--- src/rtl/lcd_write_engine_if.sv ---
// Command handshake between the I/O LSU and the LCD write engine: one byte per vld/rdy transfer.
interface lcd_write_engine_if;
    logic       cmd_vld;
    logic       cmd_rs;
    logic [7:0] cmd_data;
    logic       cmd_rdy;

    modport master (output cmd_vld, output cmd_rs, output cmd_data, input cmd_rdy);
    modport slave  (input cmd_vld, input cmd_rs, input cmd_data, output cmd_rdy);
endinterface

--- src/rtl/lcd_write_engine.sv ---
// HD44780 8-bit write engine: setup, EN pulse, hold, busy-wait per accepted byte (LCD_INIT_EN adds power-up init).
// Latency: SETUP+PULSE+HOLD+wait clocks from handshake to next cmd_rdy (wait = LONG for clear/home, else EXEC).
// Backpressure: cmd_rdy is registered and high only in IDLE; bytes offered while busy are held off, not dropped.
module lcd_write_engine #(
    parameter int SETUP_CYC = 2,
    parameter int PULSE_CYC = 25,
    parameter int HOLD_CYC  = 2,
    parameter int EXEC_CYC  = 4000,
    parameter int LONG_CYC  = 160000,
    parameter int INIT_CYC  = 1500000
) (
    input  logic                clk,
    input  logic                rst,
    lcd_write_engine_if.slave   cmd,
    output logic                busy,
    output logic [7:0]          lcd_data,
    output logic                lcd_rs,
    output logic                lcd_rw,
    output logic                lcd_en,
    output logic                lcd_on
);

    function automatic int max2(input int a, input int b);
        return (a > b) ? a : b;
    endfunction

    localparam int MAX_CYC = max2(max2(max2(SETUP_CYC, PULSE_CYC), max2(HOLD_CYC, EXEC_CYC)),
                                  max2(LONG_CYC, INIT_CYC));
    localparam int CW = $clog2(MAX_CYC) + 1;

    localparam logic [2:0] ST_IDLE  = 3'd0;
    localparam logic [2:0] ST_SETUP = 3'd1;
    localparam logic [2:0] ST_PULSE = 3'd2;
    localparam logic [2:0] ST_HOLD  = 3'd3;
    localparam logic [2:0] ST_WAIT  = 3'd4;
`ifdef LCD_INIT_EN
    localparam logic [2:0] ST_PWRUP = 3'd5;
`endif

    logic [2:0]    state;
    logic [CW-1:0] cnt;
    logic [CW-1:0] wait_load;
    logic          cnt_zero;
    logic          rdy_q;

`ifdef LCD_INIT_EN
    logic [2:0]    init_idx;

    function automatic logic [7:0] init_byte(input logic [1:0] idx);
        case (idx)
            2'd0:    return 8'h38;
            2'd1:    return 8'h0C;
            2'd2:    return 8'h01;
            default: return 8'h06;
        endcase
    endfunction
`endif

    // Clear (0x01) and home (0x02/0x03) need the long busy wait; everything else is a normal exec.
    always_comb begin
        wait_load = CW'(EXEC_CYC - 1);
        if (!lcd_rs && (lcd_data == 8'h01 || lcd_data == 8'h02 || lcd_data == 8'h03))
            wait_load = CW'(LONG_CYC - 1);
    end

    assign cnt_zero    = (cnt == '0);
    assign cmd.cmd_rdy = rdy_q;
    assign busy        = ~rdy_q;
    assign lcd_rw      = 1'b0;

    always_ff @(posedge clk) begin
        if (rst) begin
`ifdef LCD_INIT_EN
            state    <= ST_PWRUP;
            cnt      <= CW'(INIT_CYC - 1);
            init_idx <= 3'd0;
`else
            state    <= ST_IDLE;
            cnt      <= '0;
`endif
            rdy_q    <= 1'b0;
            lcd_data <= 8'h00;
            lcd_rs   <= 1'b0;
            lcd_en   <= 1'b0;
            lcd_on   <= 1'b0;
        end else begin
            lcd_on <= 1'b1;
            case (state)
                ST_IDLE: begin
                    if (rdy_q && cmd.cmd_vld) begin
                        lcd_rs   <= cmd.cmd_rs;
                        lcd_data <= cmd.cmd_data;
                        cnt      <= CW'(SETUP_CYC - 1);
                        state    <= ST_SETUP;
                        rdy_q    <= 1'b0;
                    end else begin
                        rdy_q    <= 1'b1;
                    end
                end
                ST_SETUP: begin
                    if (cnt_zero) begin
                        lcd_en <= 1'b1;
                        cnt    <= CW'(PULSE_CYC - 1);
                        state  <= ST_PULSE;
                    end else begin
                        cnt    <= cnt - 1'b1;
                    end
                end
                ST_PULSE: begin
                    if (cnt_zero) begin
                        lcd_en <= 1'b0;
                        cnt    <= CW'(HOLD_CYC - 1);
                        state  <= ST_HOLD;
                    end else begin
                        cnt    <= cnt - 1'b1;
                    end
                end
                ST_HOLD: begin
                    if (cnt_zero) begin
                        cnt   <= wait_load;
                        state <= ST_WAIT;
                    end else begin
                        cnt   <= cnt - 1'b1;
                    end
                end
                ST_WAIT: begin
                    if (cnt_zero) begin
`ifdef LCD_INIT_EN
                        if (init_idx < 3'd4) begin
                            lcd_rs   <= 1'b0;
                            lcd_data <= init_byte(init_idx[1:0]);
                            init_idx <= init_idx + 3'd1;
                            cnt      <= CW'(SETUP_CYC - 1);
                            state    <= ST_SETUP;
                        end else begin
                            state    <= ST_IDLE;
                            rdy_q    <= 1'b1;
                        end
`else
                        state <= ST_IDLE;
                        rdy_q <= 1'b1;
`endif
                    end else begin
                        cnt <= cnt - 1'b1;
                    end
                end
`ifdef LCD_INIT_EN
                ST_PWRUP: begin
                    if (cnt_zero) begin
                        lcd_rs   <= 1'b0;
                        lcd_data <= init_byte(2'd0);
                        init_idx <= 3'd1;
                        cnt      <= CW'(SETUP_CYC - 1);
                        state    <= ST_SETUP;
                    end else begin
                        cnt      <= cnt - 1'b1;
                    end
                end
`endif
                default: begin
                    lcd_en <= 1'b0;
                    rdy_q  <= 1'b0;
                    cnt    <= '0;
                    state  <= ST_IDLE;
                end
            endcase
        end
    end

endmodule

--- src/flat_wrapper.sv ---
// flat-port wrapper written by rule: the top's interface ports become plain ports
module lcd_write_engine_flat 
#(
    parameter int SETUP_CYC = 2,
    parameter int PULSE_CYC = 25,
    parameter int HOLD_CYC  = 2,
    parameter int EXEC_CYC  = 4000,
    parameter int LONG_CYC  = 160000,
    parameter int INIT_CYC  = 1500000
)
  (clk, rst, busy, lcd_data, lcd_rs, lcd_rw, lcd_en, lcd_on, cmd_cmd_vld, cmd_cmd_rs, cmd_cmd_data, cmd_cmd_rdy);
  lcd_write_engine_if cmd_i ();
  input  logic clk;
  input  logic rst;
  output logic busy;
  output logic [7:0] lcd_data;
  output logic lcd_rs;
  output logic lcd_rw;
  output logic lcd_en;
  output logic lcd_on;
  input wire logic [$bits(cmd_i.cmd_vld)-1:0] cmd_cmd_vld;
  input wire logic [$bits(cmd_i.cmd_rs)-1:0] cmd_cmd_rs;
  input wire logic [$bits(cmd_i.cmd_data)-1:0] cmd_cmd_data;
  output wire logic [$bits(cmd_i.cmd_rdy)-1:0] cmd_cmd_rdy;
  assign cmd_i.cmd_vld = cmd_cmd_vld;
  assign cmd_i.cmd_rs = cmd_cmd_rs;
  assign cmd_i.cmd_data = cmd_cmd_data;
  assign cmd_cmd_rdy = cmd_i.cmd_rdy;
  lcd_write_engine #(.SETUP_CYC(SETUP_CYC), .PULSE_CYC(PULSE_CYC), .HOLD_CYC(HOLD_CYC), .EXEC_CYC(EXEC_CYC), .LONG_CYC(LONG_CYC), .INIT_CYC(INIT_CYC)) u_core (.clk(clk), .rst(rst), .cmd(cmd_i), .busy(busy), .lcd_data(lcd_data), .lcd_rs(lcd_rs), .lcd_rw(lcd_rw), .lcd_en(lcd_en), .lcd_on(lcd_on));
endmodule
--- config.mk ---
export PLATFORM = ihp-sg13g2
export DESIGN_NAME = lcd_write_engine_flat
export DESIGN_NICKNAME = d
export VERILOG_FILES = /design/src/rtl/lcd_write_engine_if.sv /design/src/rtl/lcd_write_engine.sv /design/src/flat_wrapper.sv
export SDC_FILE = /design/constraint.sdc
export NUM_CORES = 1
export LEC_CHECK = 0
export BUFFER_PORTS_ARGS = -buffer_cell sg13g2_buf_2
export CORE_UTILIZATION = 53
export DETAILED_ROUTE_END_ITERATION = 7
export PLACE_DENSITY = 0.77
export SYNTH_ARGS = -nofsm -noshare
export SYNTH_HDL_FRONTEND = slang
export SYNTH_SLANG_ARGS = --single-unit
--- constraint.sdc ---
create_clock -name clk -period 1.2 [get_ports clk]
set_input_delay 0.12 -clock clk [delete_from_list [all_inputs] [get_ports clk]]
set_output_delay 0.12 -clock clk [all_outputs]
set_load 0.05 [all_outputs]
**After elaboration in Yosys (flattened, before gate mapping)**

Index checks and enable logic that the tools add are counted.

- Register bits after elaboration: 37
- Latch bits: 0
- RAM bits: 0
- Bits in read-only memories: 0
- Bits of input ports: 12
- Output and inout port bits: 14
- Logic and storage cells: 57
- Memories: 0

- $add $sub $neg: 1
- Multiply operators: 0
- Div/mod/pow operators: 0
- Order comparisons: 0
- Equality and inequality tests: 13
- Shifts and indexed selects: 0
- Multiplexer cells: 19
- Bitwise operators: 3
- Reduce and logical (&&, ||, !) cells: 14

Operator list:

| cell | count |
|---|---|
| 22-bit 2-to-1 mux | 5 |
| 22-bit case mux with 5 select lines | 1 |
| 22-bit zero test | 1 |
| 22-bit by 1-bit subtractor with 22-bit output, second input constant | 1 |
| 18-bit 2-to-1 mux | 1 |
| 8-bit by 2-bit equality test with 1-bit output, second input constant | 2 |
| 3-bit 2-to-1 mux | 5 |
| 3-bit case mux with 5 select lines | 1 |
| 2-bit by 1-bit inequality test with 1-bit output, second input constant | 5 |
| 8-bit by 1-bit equality test with 1-bit output, second input constant | 1 |
| 3-bit by 2-bit equality test with 1-bit output, second input constant | 2 |
| 1-bit case mux with 3 select lines | 2 |
| 2-bit AND reduction | 3 |
| 3-bit OR reduction | 2 |
| 5-bit AND reduction | 1 |
| 1-bit 2-to-1 mux | 4 |
| 3-bit by 1-bit equality test with 1-bit output, second input constant | 1 |
| 3-bit equality test, second input constant | 1 |
| 3-bit zero test | 1 |
| 1-bit NOT | 3 |
| 3-bit AND reduction | 1 |
| 1-bit logical AND | 2 |
| 1-bit logical OR | 2 |
| 2-bit inequality test, second input constant | 1 |
| 1-bit zero test | 1 |

**Longest topological paths before layout**

Gate-level depths: netlist of the first run.

- Word-level depth: 7
- Mapped depth: 7
- Mapped depth without buffers: 5

**Least setup slack after synthesis of the first run**

OpenSTA, ideal clock, no wires.

- Kind: reg-to-reg
- From: reg u_core.cnt[0]
- To: reg u_core.cnt[20]
- Library setup time: 0.138 ns
- Arrival: 1.181 ns
- Required time: 1.062 ns
- Slack: -0.119 ns
- Stages on the path, launching flop included: 7
- Path buffers: 1
- Clock period less this slack: 1.319 ns
- Cells stage by stage: dfrbpq_1 > nor4_2 > nand3_1 > buf_4 > nor4_2 > nor2_1 > a221oi_1

- Cells in the longest elaborated chain, start to end: 3
- Elaborated cells between the ends (all ways): 9
- Those cells by class: add/sub (1); eq/ne (1); mux (5); reduce/logical (2)

Ends and longest elaborated chain:

| item | RTL line | source |
|---|---|---|
| start: declaration | lcd_write_engine.sv:41 | `logic [CW-1:0] cnt;` |
| start signal: assignment | lcd_write_engine.sv:93 | `cnt <= CW'(SETUP_CYC - 1);` |
| start signal: assignment | lcd_write_engine.sv:103 | `cnt <= CW'(PULSE_CYC - 1);` |
| start signal: assignment | lcd_write_engine.sv:106 | `cnt <= cnt - 1'b1;` |
| 22-bit by 1-bit subtractor with 22-bit output / 22-bit zero test (equally long branches) | -- |  |
| 22-bit 2-to-1 mux (tied with other cells) | lcd_write_engine.sv:127 | `if (cnt_zero) begin` |
| 22-bit case mux with 5 select lines / 2-bit AND reduction (equally long branches) | -- |  |

Parallel ways exist; a longest one is shown, timed or not. The select of a mux whose other input is x is not followed.
A chain may end at the register's enable or synchronous reset.

**Worst setup path in the final report of the first run**

- From: reg u_core.cnt[14]
- To: reg u_core.cnt[9]

- Cells in the longest elaborated chain, start to end: 3
- Elaborated cells between the ends (all ways): 7
- Those cells by class: eq/ne (1); mux (4); reduce/logical (2)

Ends and longest elaborated chain:

| item | RTL line | source |
|---|---|---|
| 22-bit zero test (*) | lcd_write_engine.sv:66 | `assign cnt_zero = (cnt == '0);` |
| 22-bit 2-to-1 mux (tied with other cells) | lcd_write_engine.sv:119 | `if (cnt_zero) begin` |
| 22-bit case mux with 5 select lines / 2-bit AND reduction (equally long branches) | -- |  |

Every way passes the cells marked *; elsewhere a longest branch is shown, timed or not.

==> flow_summary_export.csv, run 1 <==
group,metric,value,unit
routing,dr.first_iter.drc_count,208,
clock_network,holdBufCountCts,0,
global_routing,metal3_usage,0.120,
sta,report.final.hold_viol_count,0,
clock_network,cts_buffer_depth,2,
setup_path,arrival,1.36,ns
logic_synthesis,ys.flop_type,"dfrbpq_1",
place,place_hpwl,6500,µm
setup_path,cp_top_family,"simple AND/OR/NAND/NOR gates",
setup_path,path_max_fanout,4,
setup_path,cp-start-kind,"flop",
logic_synthesis,ys_types,30,
sta,clock.fmax,777,MHz
die,taps,0,
setup_path,cpMaxStageDelayCell,"nor4_2",
logic_synthesis,synth-seq-area-share,0.455,
die,num_rows,22,
clock_network,clock_latency,0.22,ns
setup_path,cp.required,1.27,ns
outcome,status,"complete, but fails checks",
routing,drtPass1Iterations,6,
routing,dr_wl_metal3,3450,µm
sta,worst_slew_pin_slew,0.215,ns
sta,fin_crit_sh,1.07,
routing,via_per_inst,5.97,
logic_synthesis,yosysWarningCount,1,
routing,drt-total-wl,8780,µm
global_routing,grtUsagemetal4,0.00579,
logic_synthesis,syn_area,3980,µm²
logic_synthesis,yosysMostFrequentCell,"dfrbpq_1",
pwr,power,5.39,mW
run,drv_cap,0,
routing,drcViolationCount,0,
clock_network,path_clk_slew,0.04,ns
final_layout,nFillCells,338,
pwr,leakage,144,nW
sta,max-slew-margin-rel,0.914,
global_routing,grt_overflow_total,0,
routing,wire_per_inst,21.7,µm
final_layout,nets,411,
clock_network,cts_tree,"done",
sta,fin_crit,1.29,ns
logic_synthesis,yosys_register_bits,37,
clock_network,htreeDepth,3,
logic_synthesis,yosysTopAreaCell,"dfrbpq_1",
routing,drt-metal2-wl,4530,µm
routing,wl_metal4,763,µm
final_layout,final_cell_area,5370,µm²
setup_path,worstSetupPathType,"reg -> reg",
routing,ant_nets,0,
die,coreArea,7190,µm²
routing,via_count,2411,
final_layout,drive_gt1_frac,0.213,
place,gp_congestion,0.505,
sta,skew,0.00475,ns
logic_synthesis,syn_area_per_cell,15.2,µm²
setup_path,path_buf_inv,1,
clock_network,cts_made_buffers,9,
sta,rsz0062_at_grt,"yes",
outcome,violations,"setup timing",
global_routing,top_usage_layer,"Metal2",
die,ios,26,
hold_path,hold_path.class,"in -> reg",
logic_synthesis,ys_top_cells_by_area,"dfrbpq_1 46%, a21oi_1 5.9%, nand2_1 5.8%, o21ai_1 5.5%, a221oi_1 5.1%",
place,placed_area,4900,µm²
die,die_h,122,µm
place,io_buffers,24,
die,start_util,0.554,
setup_path,endpoint_kind,"flop",
final_layout,syn2layout_area_growth,34.7,%
clock_network,cts_sinks,37,
global_routing,grt_pass1_wl,13400,µm
sta,finalWorstSetupSlack,-0.0864,ns
global_routing,antenna_found_initial,0,
setup_path,crit_chain,"nor4_2 -> nand3_1 -> nor2_2 -> a21oi_1 -> buf_4 -> a221oi_1",
logic_synthesis,synth_commonest_cells,"37 x dfrbpq_1, 32 x nand2_1, 26 x a21oi_1",
sta,slew_violations,0,
pwr,power_density,1000,nW/µm²
global_routing,grtUsagemetal2,0.207,
global_routing,globalRouteTotalUtil,0.0807,
pwr,irDropWorstVdd,9.23,mV
die,die_w,122,µm
global_routing,grt_pass1_vias,2312,
final_layout,antenna_cells,0,
setup_path,slowest_delay,0.23,ns
sta,setup_viol,24,
logic_synthesis,synth_cells,262,
global_routing,grt_max_degree,9,
clock_network,cts-root-buf,"buf_4",
logic_synthesis,synth_top_area_frac,0.455,
sta,drv_fanout,0,
die,dieArea,14800,µm²
cells in the final DEF, fill, tap and decap left out, types with 3 or more instances in the layout:
master,n
a21o_1,10
a21oi_1,23
a21oi_2,3
a221oi_1,14
and2_1,3
buf_1,57
buf_2,40
buf_4,15
dfrbpq_1,32
dfrbpq_2,5
inv_1,21
nand2_1,30
nand2b_1,5
nand3_1,16
nand4_1,3
nor2_1,8
nor2_2,3
nor2b_1,3
nor3_1,8
nor3_2,5
nor4_2,9
o21ai_1,24
or2_1,3
or3_1,4
or4_1,5
tiehi,37
xnor2_1,3
worst register-to-register path, stage by stage, from the launching register on:
cell and delay, ns:
dfrbpq_2 0.19, nor4_2 0.23, nand3_1 0.22, nor2_2 0.13, a21oi_1 0.10, buf_4 0.10, a221oi_1 0.17
routing by layer:
metal / share of wire / vias to the layer above
Metal5: 0.0038 / -
Metal4: 0.087 / 2
Metal2: 0.52 / 1061
Metal1: - / 1225
Metal3: 0.39 / 123
cell families after synthesis:
logic type | count (synthesis) | share of synthesized area
flip-flops | 37 | 0.455
AND/OR/NAND/NOR | 113 | 0.273
multiplexers | 1 | 0.00456
buffers and inverters | 30 | 0.0501
AO/OA/AOI/OAI | 76 | 0.202
other | 2 | 0.00364
XOR/XNOR | 3 | 0.0109
path summary, 6_finish.rpt:
check	end	slack (ns)	cells past startpoint	from
setup / recovery	u_core.cnt[9]	-0.09	6	u_core.cnt[14]
hold reg to reg	u_core.lcd_data[1]	0.32	2	u_core.lcd_data[1]
setup reg to reg	u_core.cnt[9]	-0.09	6	u_core.cnt[14]
hold / removal	u_core.lcd_data[2]	0.06	2	rst
sequential cells by signal, indices dropped and copies added (netlist names):
name,count
u_core.cnt,22
u_core.lcd_rs,1
u_core.lcd_data,8
u_core.state,3
u_core.lcd_en,1
u_core.cmd.cmd_rdy,1
u_core.lcd_on,1
per-stage QoR:
step	hold WS, ns	worst slack [ns]	instances	utilization	TNS [ns]
CTS	0.0459	-0.0315	398	0.720	-0.216
global placement	0.284	-0.0295	377	0.683	-0.0734
detailed placement	0.282	-0.0841	377	0.683	-0.573
finish	0.0562	-0.0864	404	0.747	-1.09
global route	0.0377	-0.193	404	0.747	-3.19
floorplan	0.226	-0.0996	298	-	-0.942
report_power, final:
group	switching (mW)	total [mW]	internal [mW]
combinational	1.54	2.72	1.18
clock	0.285	0.604	0.319
sequential	0.0979	2.06	1.96
total	1.93	5.39	3.46
timing repair:
action | 4_1_cts | 5_1_grt
setup endpoints to repair | 22 | 34
gates resized for setup | 9 | 25
pin swaps | 14 | 17
setup buffers | 5 | 7
layout make-up:
cell class              count  area, µm²  area share
tie cells                  38        276      0.0514
clock inverters             3       16.3     0.00304
flip-flops and latches     37       1820       0.340
multi-input cells         193       2070       0.385
repair buffers            102        927       0.173
clock buffers              13        160      0.0298
inverters                  18       98.0      0.0183
No activity file was read; power rests on OpenSTA's default activity.
==> run 2: changes to the inputs <==
--- a/config.mk
+++ b/config.mk
@@ -6,9 +6,10 @@
 export NUM_CORES = 1
 export LEC_CHECK = 0
 export BUFFER_PORTS_ARGS = -buffer_cell sg13g2_buf_2
-export CORE_UTILIZATION = 53
+export CORE_UTILIZATION = 45
+export CTS_BUF_LIST = sg13g2_buf_4 sg13g2_buf_8
 export DETAILED_ROUTE_END_ITERATION = 7
-export PLACE_DENSITY = 0.77
+export PLACE_DENSITY = 0.66
 export SYNTH_ARGS = -nofsm -noshare
 export SYNTH_HDL_FRONTEND = slang
 export SYNTH_SLANG_ARGS = --single-unit
==> flow_summary_export.csv, run 2 (synthesis gave the netlist of run 1 again) <==
group,metric,value,unit
outcome,status,"complete, but fails checks",
outcome,violations,"setup timing",
final_layout,antenna_cells,0,
die,num_rows,24,
sta,report.final.hold_viol_count,0,
die,start_util,0.469,
pwr,power,5.29,mW
routing,drt-total-wl,8140,µm
setup_path,reg2reg_from,"u_core.cnt[14]",
pwr,leakage,217,nW
place,dp_slack,-0.0752,ns
routing,ant_nets,0,
sta,fin_crit_sh,1.05,
global_routing,antenna_found_initial,0,
die,dieArea,16700,µm²
setup_path,endpoint_kind,"flop",
die,taps,0,
setup_path,worstSetupPathType,"reg -> reg",
setup_path,cp.required,1.28,ns
clock_network,cts-root-buf,"buf_4",
final_layout,syn2layout_area_growth,34.8,%
sta,worst_slew_pin_slew,0.203,ns
routing,drcViolationCount,0,
pwr,irDropWorstVdd,8.02,mV
final_layout,largest_reg_flops,22,
clock_network,path_clk_slew,0.04,ns
routing,wire_per_inst,19.9,µm
sta,skew,0.00724,ns
final_layout,top_regs,"u_core.cnt: 22 flops, u_core.lcd_data: 8 flops, u_core.state: 3 flops",
global_routing,globalRouteTotalUtil,0.0725,
clock_network,cts_made_buffers,9,
sta,rsz0062_at_grt,"yes",
die,die_h,129,µm
pwr,power_density,985,nW/µm²
global_routing,grt_pass1_wl,13600,µm
clock_network,clock_latency,0.23,ns
setup_path,path_max_fanout,6,
setup_path,r2r_cells,6,
clock_network,cts_sinks,37,
setup_path,reg2reg_to,"u_core.cnt[13]",
die,coreArea,8490,µm²
die,die_w,129,µm
pwr,pwr-share-seq,0.387,
final_layout,nets,416,
pwr,p_int,3.42,mW
final_layout,layout.cells.most_common,"buf_1",
sta,max-slew-margin-rel,0.919,
setup_path,r2r_setup_slack,-0.07,ns
routing,via_per_inst,5.68,
setup_path,cp-start-kind,"flop",
global_routing,grt_pass1_vias,2455,
final_layout,max_flop_register,"u_core.cnt",
pwr,combPwrFrac,0.501,
sta,slew_violations,0,
hold_path,hold_path.class,"in -> reg",
final_layout,drive_gt1_frac,0.205,
place,gp_congestion,0.507,
clock_network,cts_tree,"done",
global_routing,grt_max_degree,9,
place,dp_cells,381,
clock_network,cts_buffer_depth,2,
hold_path,worstHoldPathCells,3,
final_layout,post-route-util,0.632,
routing,drtPass1Iterations,4,
pwr,switching_share,0.353,
die,ios,26,
sta,setup_viol,24,
run,drv_cap,0,
setup_path,arrival,1.34,ns
hold_path,min_from,"cmd_cmd_rs",
clock_network,htreeDepth,3,
sta,finalWorstSetupSlack,-0.0652,ns
place,place_hpwl,6200,µm
global_routing,grt_overflow_total,0,
pwr,clock_power_share,0.112,
sta,clock.fmax,790,MHz
routing,dr.first_iter.drc_count,177,
setup_path,startpoint,"u_core.cnt[14]",
pwr,power.switching,1.87,mW
routing,via_count,2322,
sta,fin_crit,1.27,ns
place,io_buffers,24,
final_layout,final_cell_mix,"60 x buf_1, 39 x buf_2, 37 x tiehi",
sta,drv_fanout,0,
final_layout,layoutNonFillerInstCount,409,
hold_path,min_to,"u_core.lcd_rs",
[run 2: changes by cell type in the layout (fill, tap and decap cells not counted), sizes merged]
cell  previous run  this run
buf            115       116
inv             21        25
[run 2: through the flow]
| step | cell area (µm²) | hold WS [ns] | TNS, ns |
|---|---|---|---|
| floorplan | 4250 | 0.226 | -0.942 |
| global placement | 4940 | 0.288 | -0.442 |
| detailed placement | 4940 | 0.295 | -0.751 |
| CTS | 5260 | 0.0469 | -0.301 |
| global route | 5370 | 0.0422 | -2.85 |
| finish | 5370 | 0.0580 | -0.749 |
[run 2: worst max path at each step]
| stage | to | slack (ns) |
|---|---|---|
| floorplan | u_core.cnt[20] | -0.1 |
| global placement | u_core.cnt[13] | -0.06 |
| detailed placement | u_core.cnt[5] | -0.08 |
| CTS | u_core.cnt[5] | -0.04 |
| global route | u_core.cnt[13] | -0.15 |
| finish | u_core.cnt[13] | -0.07 |
[run 2: what timing repair did]
action                     CTS  global route
setup endpoints to repair   24            31
setup buffers               10             3
hold buffers                 0             0
resized for setup           14            16
pin swaps                   18            14
[run 2: critical path: stages (launching register included)]
cell and delay [ns]:
dfrbpq_2 0.19, nor4_2 0.22, buf_1 0.13, nand3_1 0.13
nor2_2 0.12, a21oi_2 0.16, a221oi_1 0.18
[run 2: routing by layer]
metal,routed length (µm),track usage,vias up
Metal5,0,0,-
Metal3,3630,0.118,54
Metal2,4270,0.179,1037
Metal1,-,-,1231
Metal4,236,0,0
[run 2: power by group through the flow]
stage / clock network [mW] / registers (mW) / logic (mW)
after floorplan: 0 / 2.19 / 1.31
after global placement: 0 / 2.06 / 2.24
after detailed placement: 0 / 2.07 / 2.26
after CTS: 0.609 / 2.05 / 2.43
after global routing: 0.662 / 2.07 / 2.88
final: 0.590 / 2.05 / 2.65
[run 2: final cells by class]
cell class | count | area (µm²)
multi-input cells | 193 | 2070
repair buffers | 107 | 933
fillers | 472 | 3120
clock inverters | 7 | 38.1
flip-flops and latches | 37 | 1820
clock buffers | 9 | 131
tie cells | 38 | 276
inverters | 18 | 98.0
==> run 3: changes to the inputs <==
--- a/config.mk
+++ b/config.mk
@@ -6,10 +6,11 @@
 export NUM_CORES = 1
 export LEC_CHECK = 0
 export BUFFER_PORTS_ARGS = -buffer_cell sg13g2_buf_2
-export CORE_UTILIZATION = 45
+export CORE_UTILIZATION = 54
 export CTS_BUF_LIST = sg13g2_buf_4 sg13g2_buf_8
 export DETAILED_ROUTE_END_ITERATION = 7
-export PLACE_DENSITY = 0.66
+export PLACE_DENSITY = 0.78
+export RECOVER_POWER = 25
 export SYNTH_ARGS = -nofsm -noshare
 export SYNTH_HDL_FRONTEND = slang
 export SYNTH_SLANG_ARGS = --single-unit
==> flow_summary_export.csv, run 3 (synthesis gave the netlist of run 1 again) <==
group,metric,value,unit
final_layout,final_cell_mix,"67 x buf_1, 37 x tiehi, 35 x buf_2",
final_layout,top_regs,"u_core.cnt: 22 flops, u_core.lcd_data: 8 flops, u_core.state: 3 flops",
clock_network,path_clk_slew,0.04,ns
sta,whs,0.0617,ns
sta,clock.fmax,771,MHz
outcome,violations,"setup timing",
routing,wire_per_inst,20.5,µm
setup_path,arrival,1.40,ns
die,die_w,121,µm
final_layout,max_flop_register,"u_core.cnt",
place,place_hpwl,6150,µm
final_layout,post-route-util,0.751,
hold_path,hold_path.class,"in -> reg",
routing,drt-total-wl,8350,µm
routing,via_per_inst,5.74,
sta,max-slew-margin-rel,0.909,
place,placed_area,4940,µm²
clock_network,cts_buffer_depth,2,
pwr,combPwrFrac,0.509,
routing,dr_wl_metal3,3510,µm
pwr,power.switching,1.87,mW
sta,setup_viol,25,
final_layout,syn2layout_area_growth,34.0,%
pwr,clock_power_share,0.105,
pwr,p_int,3.44,mW
setup_path,endpoint_kind,"flop",
global_routing,antenna_found_initial,0,
clock_network,htreeDepth,3,
run,drv_cap,0,
sta,finalWorstSetupSlack,-0.0976,ns
die,dieArea,14600,µm²
place,gp_congestion,0.498,
setup_path,r2r_setup_slack,-0.1,ns
place,io_buffers,24,
routing,drtPass1Iterations,4,
sta,slew_violations,0,
global_routing,grt_pass1_vias,2302,
routing,ant_nets,0,
setup_path,reg2reg_to,"u_core.state[2]",
die,taps,0,
pwr,pwr-share-seq,0.386,
global_routing,grt_pass1_wl,13300,µm
setup_path,cp.required,1.31,ns
die,die_h,121,µm
pwr,leakage,134,nW
pwr,switching_share,0.352,
die,start_util,0.561,
die,ios,26,
hold_path,min_to,"u_core.lcd_rs",
routing,via_count,2343,
sta,fin_crit,1.30,ns
setup_path,reg2reg_from,"u_core.cnt[14]",
final_layout,antenna_cells,0,
pwr,irDropWorstVdd,8.02,mV
routing,wl_metal4,424,µm
pwr,power_density,996,nW/µm²
routing,dr.first_iter.drc_count,146,
sta,rsz0062_at_grt,"yes",
setup_path,path_max_fanout,3,
setup_path,worstSetupPathType,"reg -> reg",
final_layout,final_cell_area,5340,µm²
sta,worst_slew_pin_slew,0.228,ns
final_layout,largest_reg_flops,22,
clock_network,cts_tree,"done",
final_layout,layout.cells.most_common,"buf_1",
setup_path,cp-start-kind,"flop",
setup_path,r2r_cells,8,
outcome,status,"complete, but fails checks",
hold_path,min_from,"cmd_cmd_rs",
routing,drcViolationCount,0,
clock_network,clock_latency,0.23,ns
global_routing,globalRouteTotalUtil,0.0818,
final_layout,nets,419,
clock_network,cts-root-buf,"buf_4",
sta,fin_crit_sh,1.08,
global_routing,grt_max_degree,9,
hold_path,worstHoldPathCells,3,
die,coreArea,7110,µm²
routing,drt-metal2-wl,4420,µm
clock_network,cts_made_buffers,9,
sta,drv_fanout,0,
die,num_rows,22,
sta,report.final.hold_viol_count,0,
sta,skew,0.00557,ns
final_layout,drive_gt1_frac,0.179,
clock_network,cts_sinks,37,
global_routing,grt_overflow_total,0,
==> run 3: area by class of cell <==
cell class | count | area, µm²
clock buffers | 9 | 131
clock inverters | 3 | 16.3
fillers | 360 | 1770
inverters | 18 | 98.0
multi-input cells | 193 | 2040
flip-flops and latches | 37 | 1820
tie cells | 38 | 276
repair buffers | 110 | 956
==> run 3: metal layers <==
metal	track usage	share of wire
Metal5	0	0
Metal4	0	0.051
Metal3	0.122	0.42
Metal2	0.216	0.53
==> run 3: repair_timing <==
action / CTS / global route
setup endpoints to repair: 23 / 27
setup buffers: 13 / 5
hold endpoints to repair: 0 / 0
pin swaps: 16 / 29
resized for setup: 11 / 14
hold buffers: 0 / 0
==> run 3: worst max-delay path, cell delays in order, from the launching register on <==
cell	delay, ns
dfrbpq_2	0.19
nor4_2	0.18
buf_2	0.14
nand3_1	0.14
nor2_2	0.14
buf_2	0.11
buf_1	0.07
mux2_1	0.16
nor2_1	0.05
==> run 3: how the worst max path moves through the flow <==
| stage | startpoint | endpoint | slack (ns) | depth (start not counted) |
|---|---|---|---|---|
| 5_1_grt | u_core.cnt[14] | u_core.cnt[14] | -0.20 | 7 |
| 4_1_cts | u_core.cnt[0] | u_core.cnt[8] | -0.03 | 8 |
| 3_5_place_dp | u_core.cnt[3] | u_core.cnt[16] | -0.05 | 8 |
| 3_3_place_gp | u_core.cnt[3] | u_core.cnt[15] | -0.04 | 8 |
| 6_report | u_core.cnt[14] | u_core.state[2] | -0.1 | 8 |
| 2_1_floorplan | u_core.cnt[1] | u_core.cnt[20] | -0.1 | 6 |
==> run 3: metrics by stage <==
| stage | instances | setup TNS [ns] | setup WS, ns | power, mW |
|---|---|---|---|---|
| 6_report | 408 | -1.20 | -0.0976 | 5.31 |
| 5_1_grt | 408 | -4.08 | -0.203 | 5.63 |
| 4_1_cts | 405 | -0.0911 | -0.0256 | 5.10 |
| 3_5_place_dp | 381 | -0.509 | -0.0469 | 4.31 |
| 3_3_place_gp | 381 | -0.255 | -0.0381 | 4.27 |
| 2_1_floorplan | 298 | -0.942 | -0.0996 | 3.50 |
==> run 3: power by group through the flow <==
stage | clock [mW] | combinational, mW | sequential [mW]
after global placement | 0 | 2.21 | 2.07
after CTS | 0.577 | 2.47 | 2.05
final | 0.558 | 2.70 | 2.05
after floorplan | 0 | 1.31 | 2.19
after global routing | 0.621 | 2.94 | 2.07
after detailed placement | 0 | 2.23 | 2.07
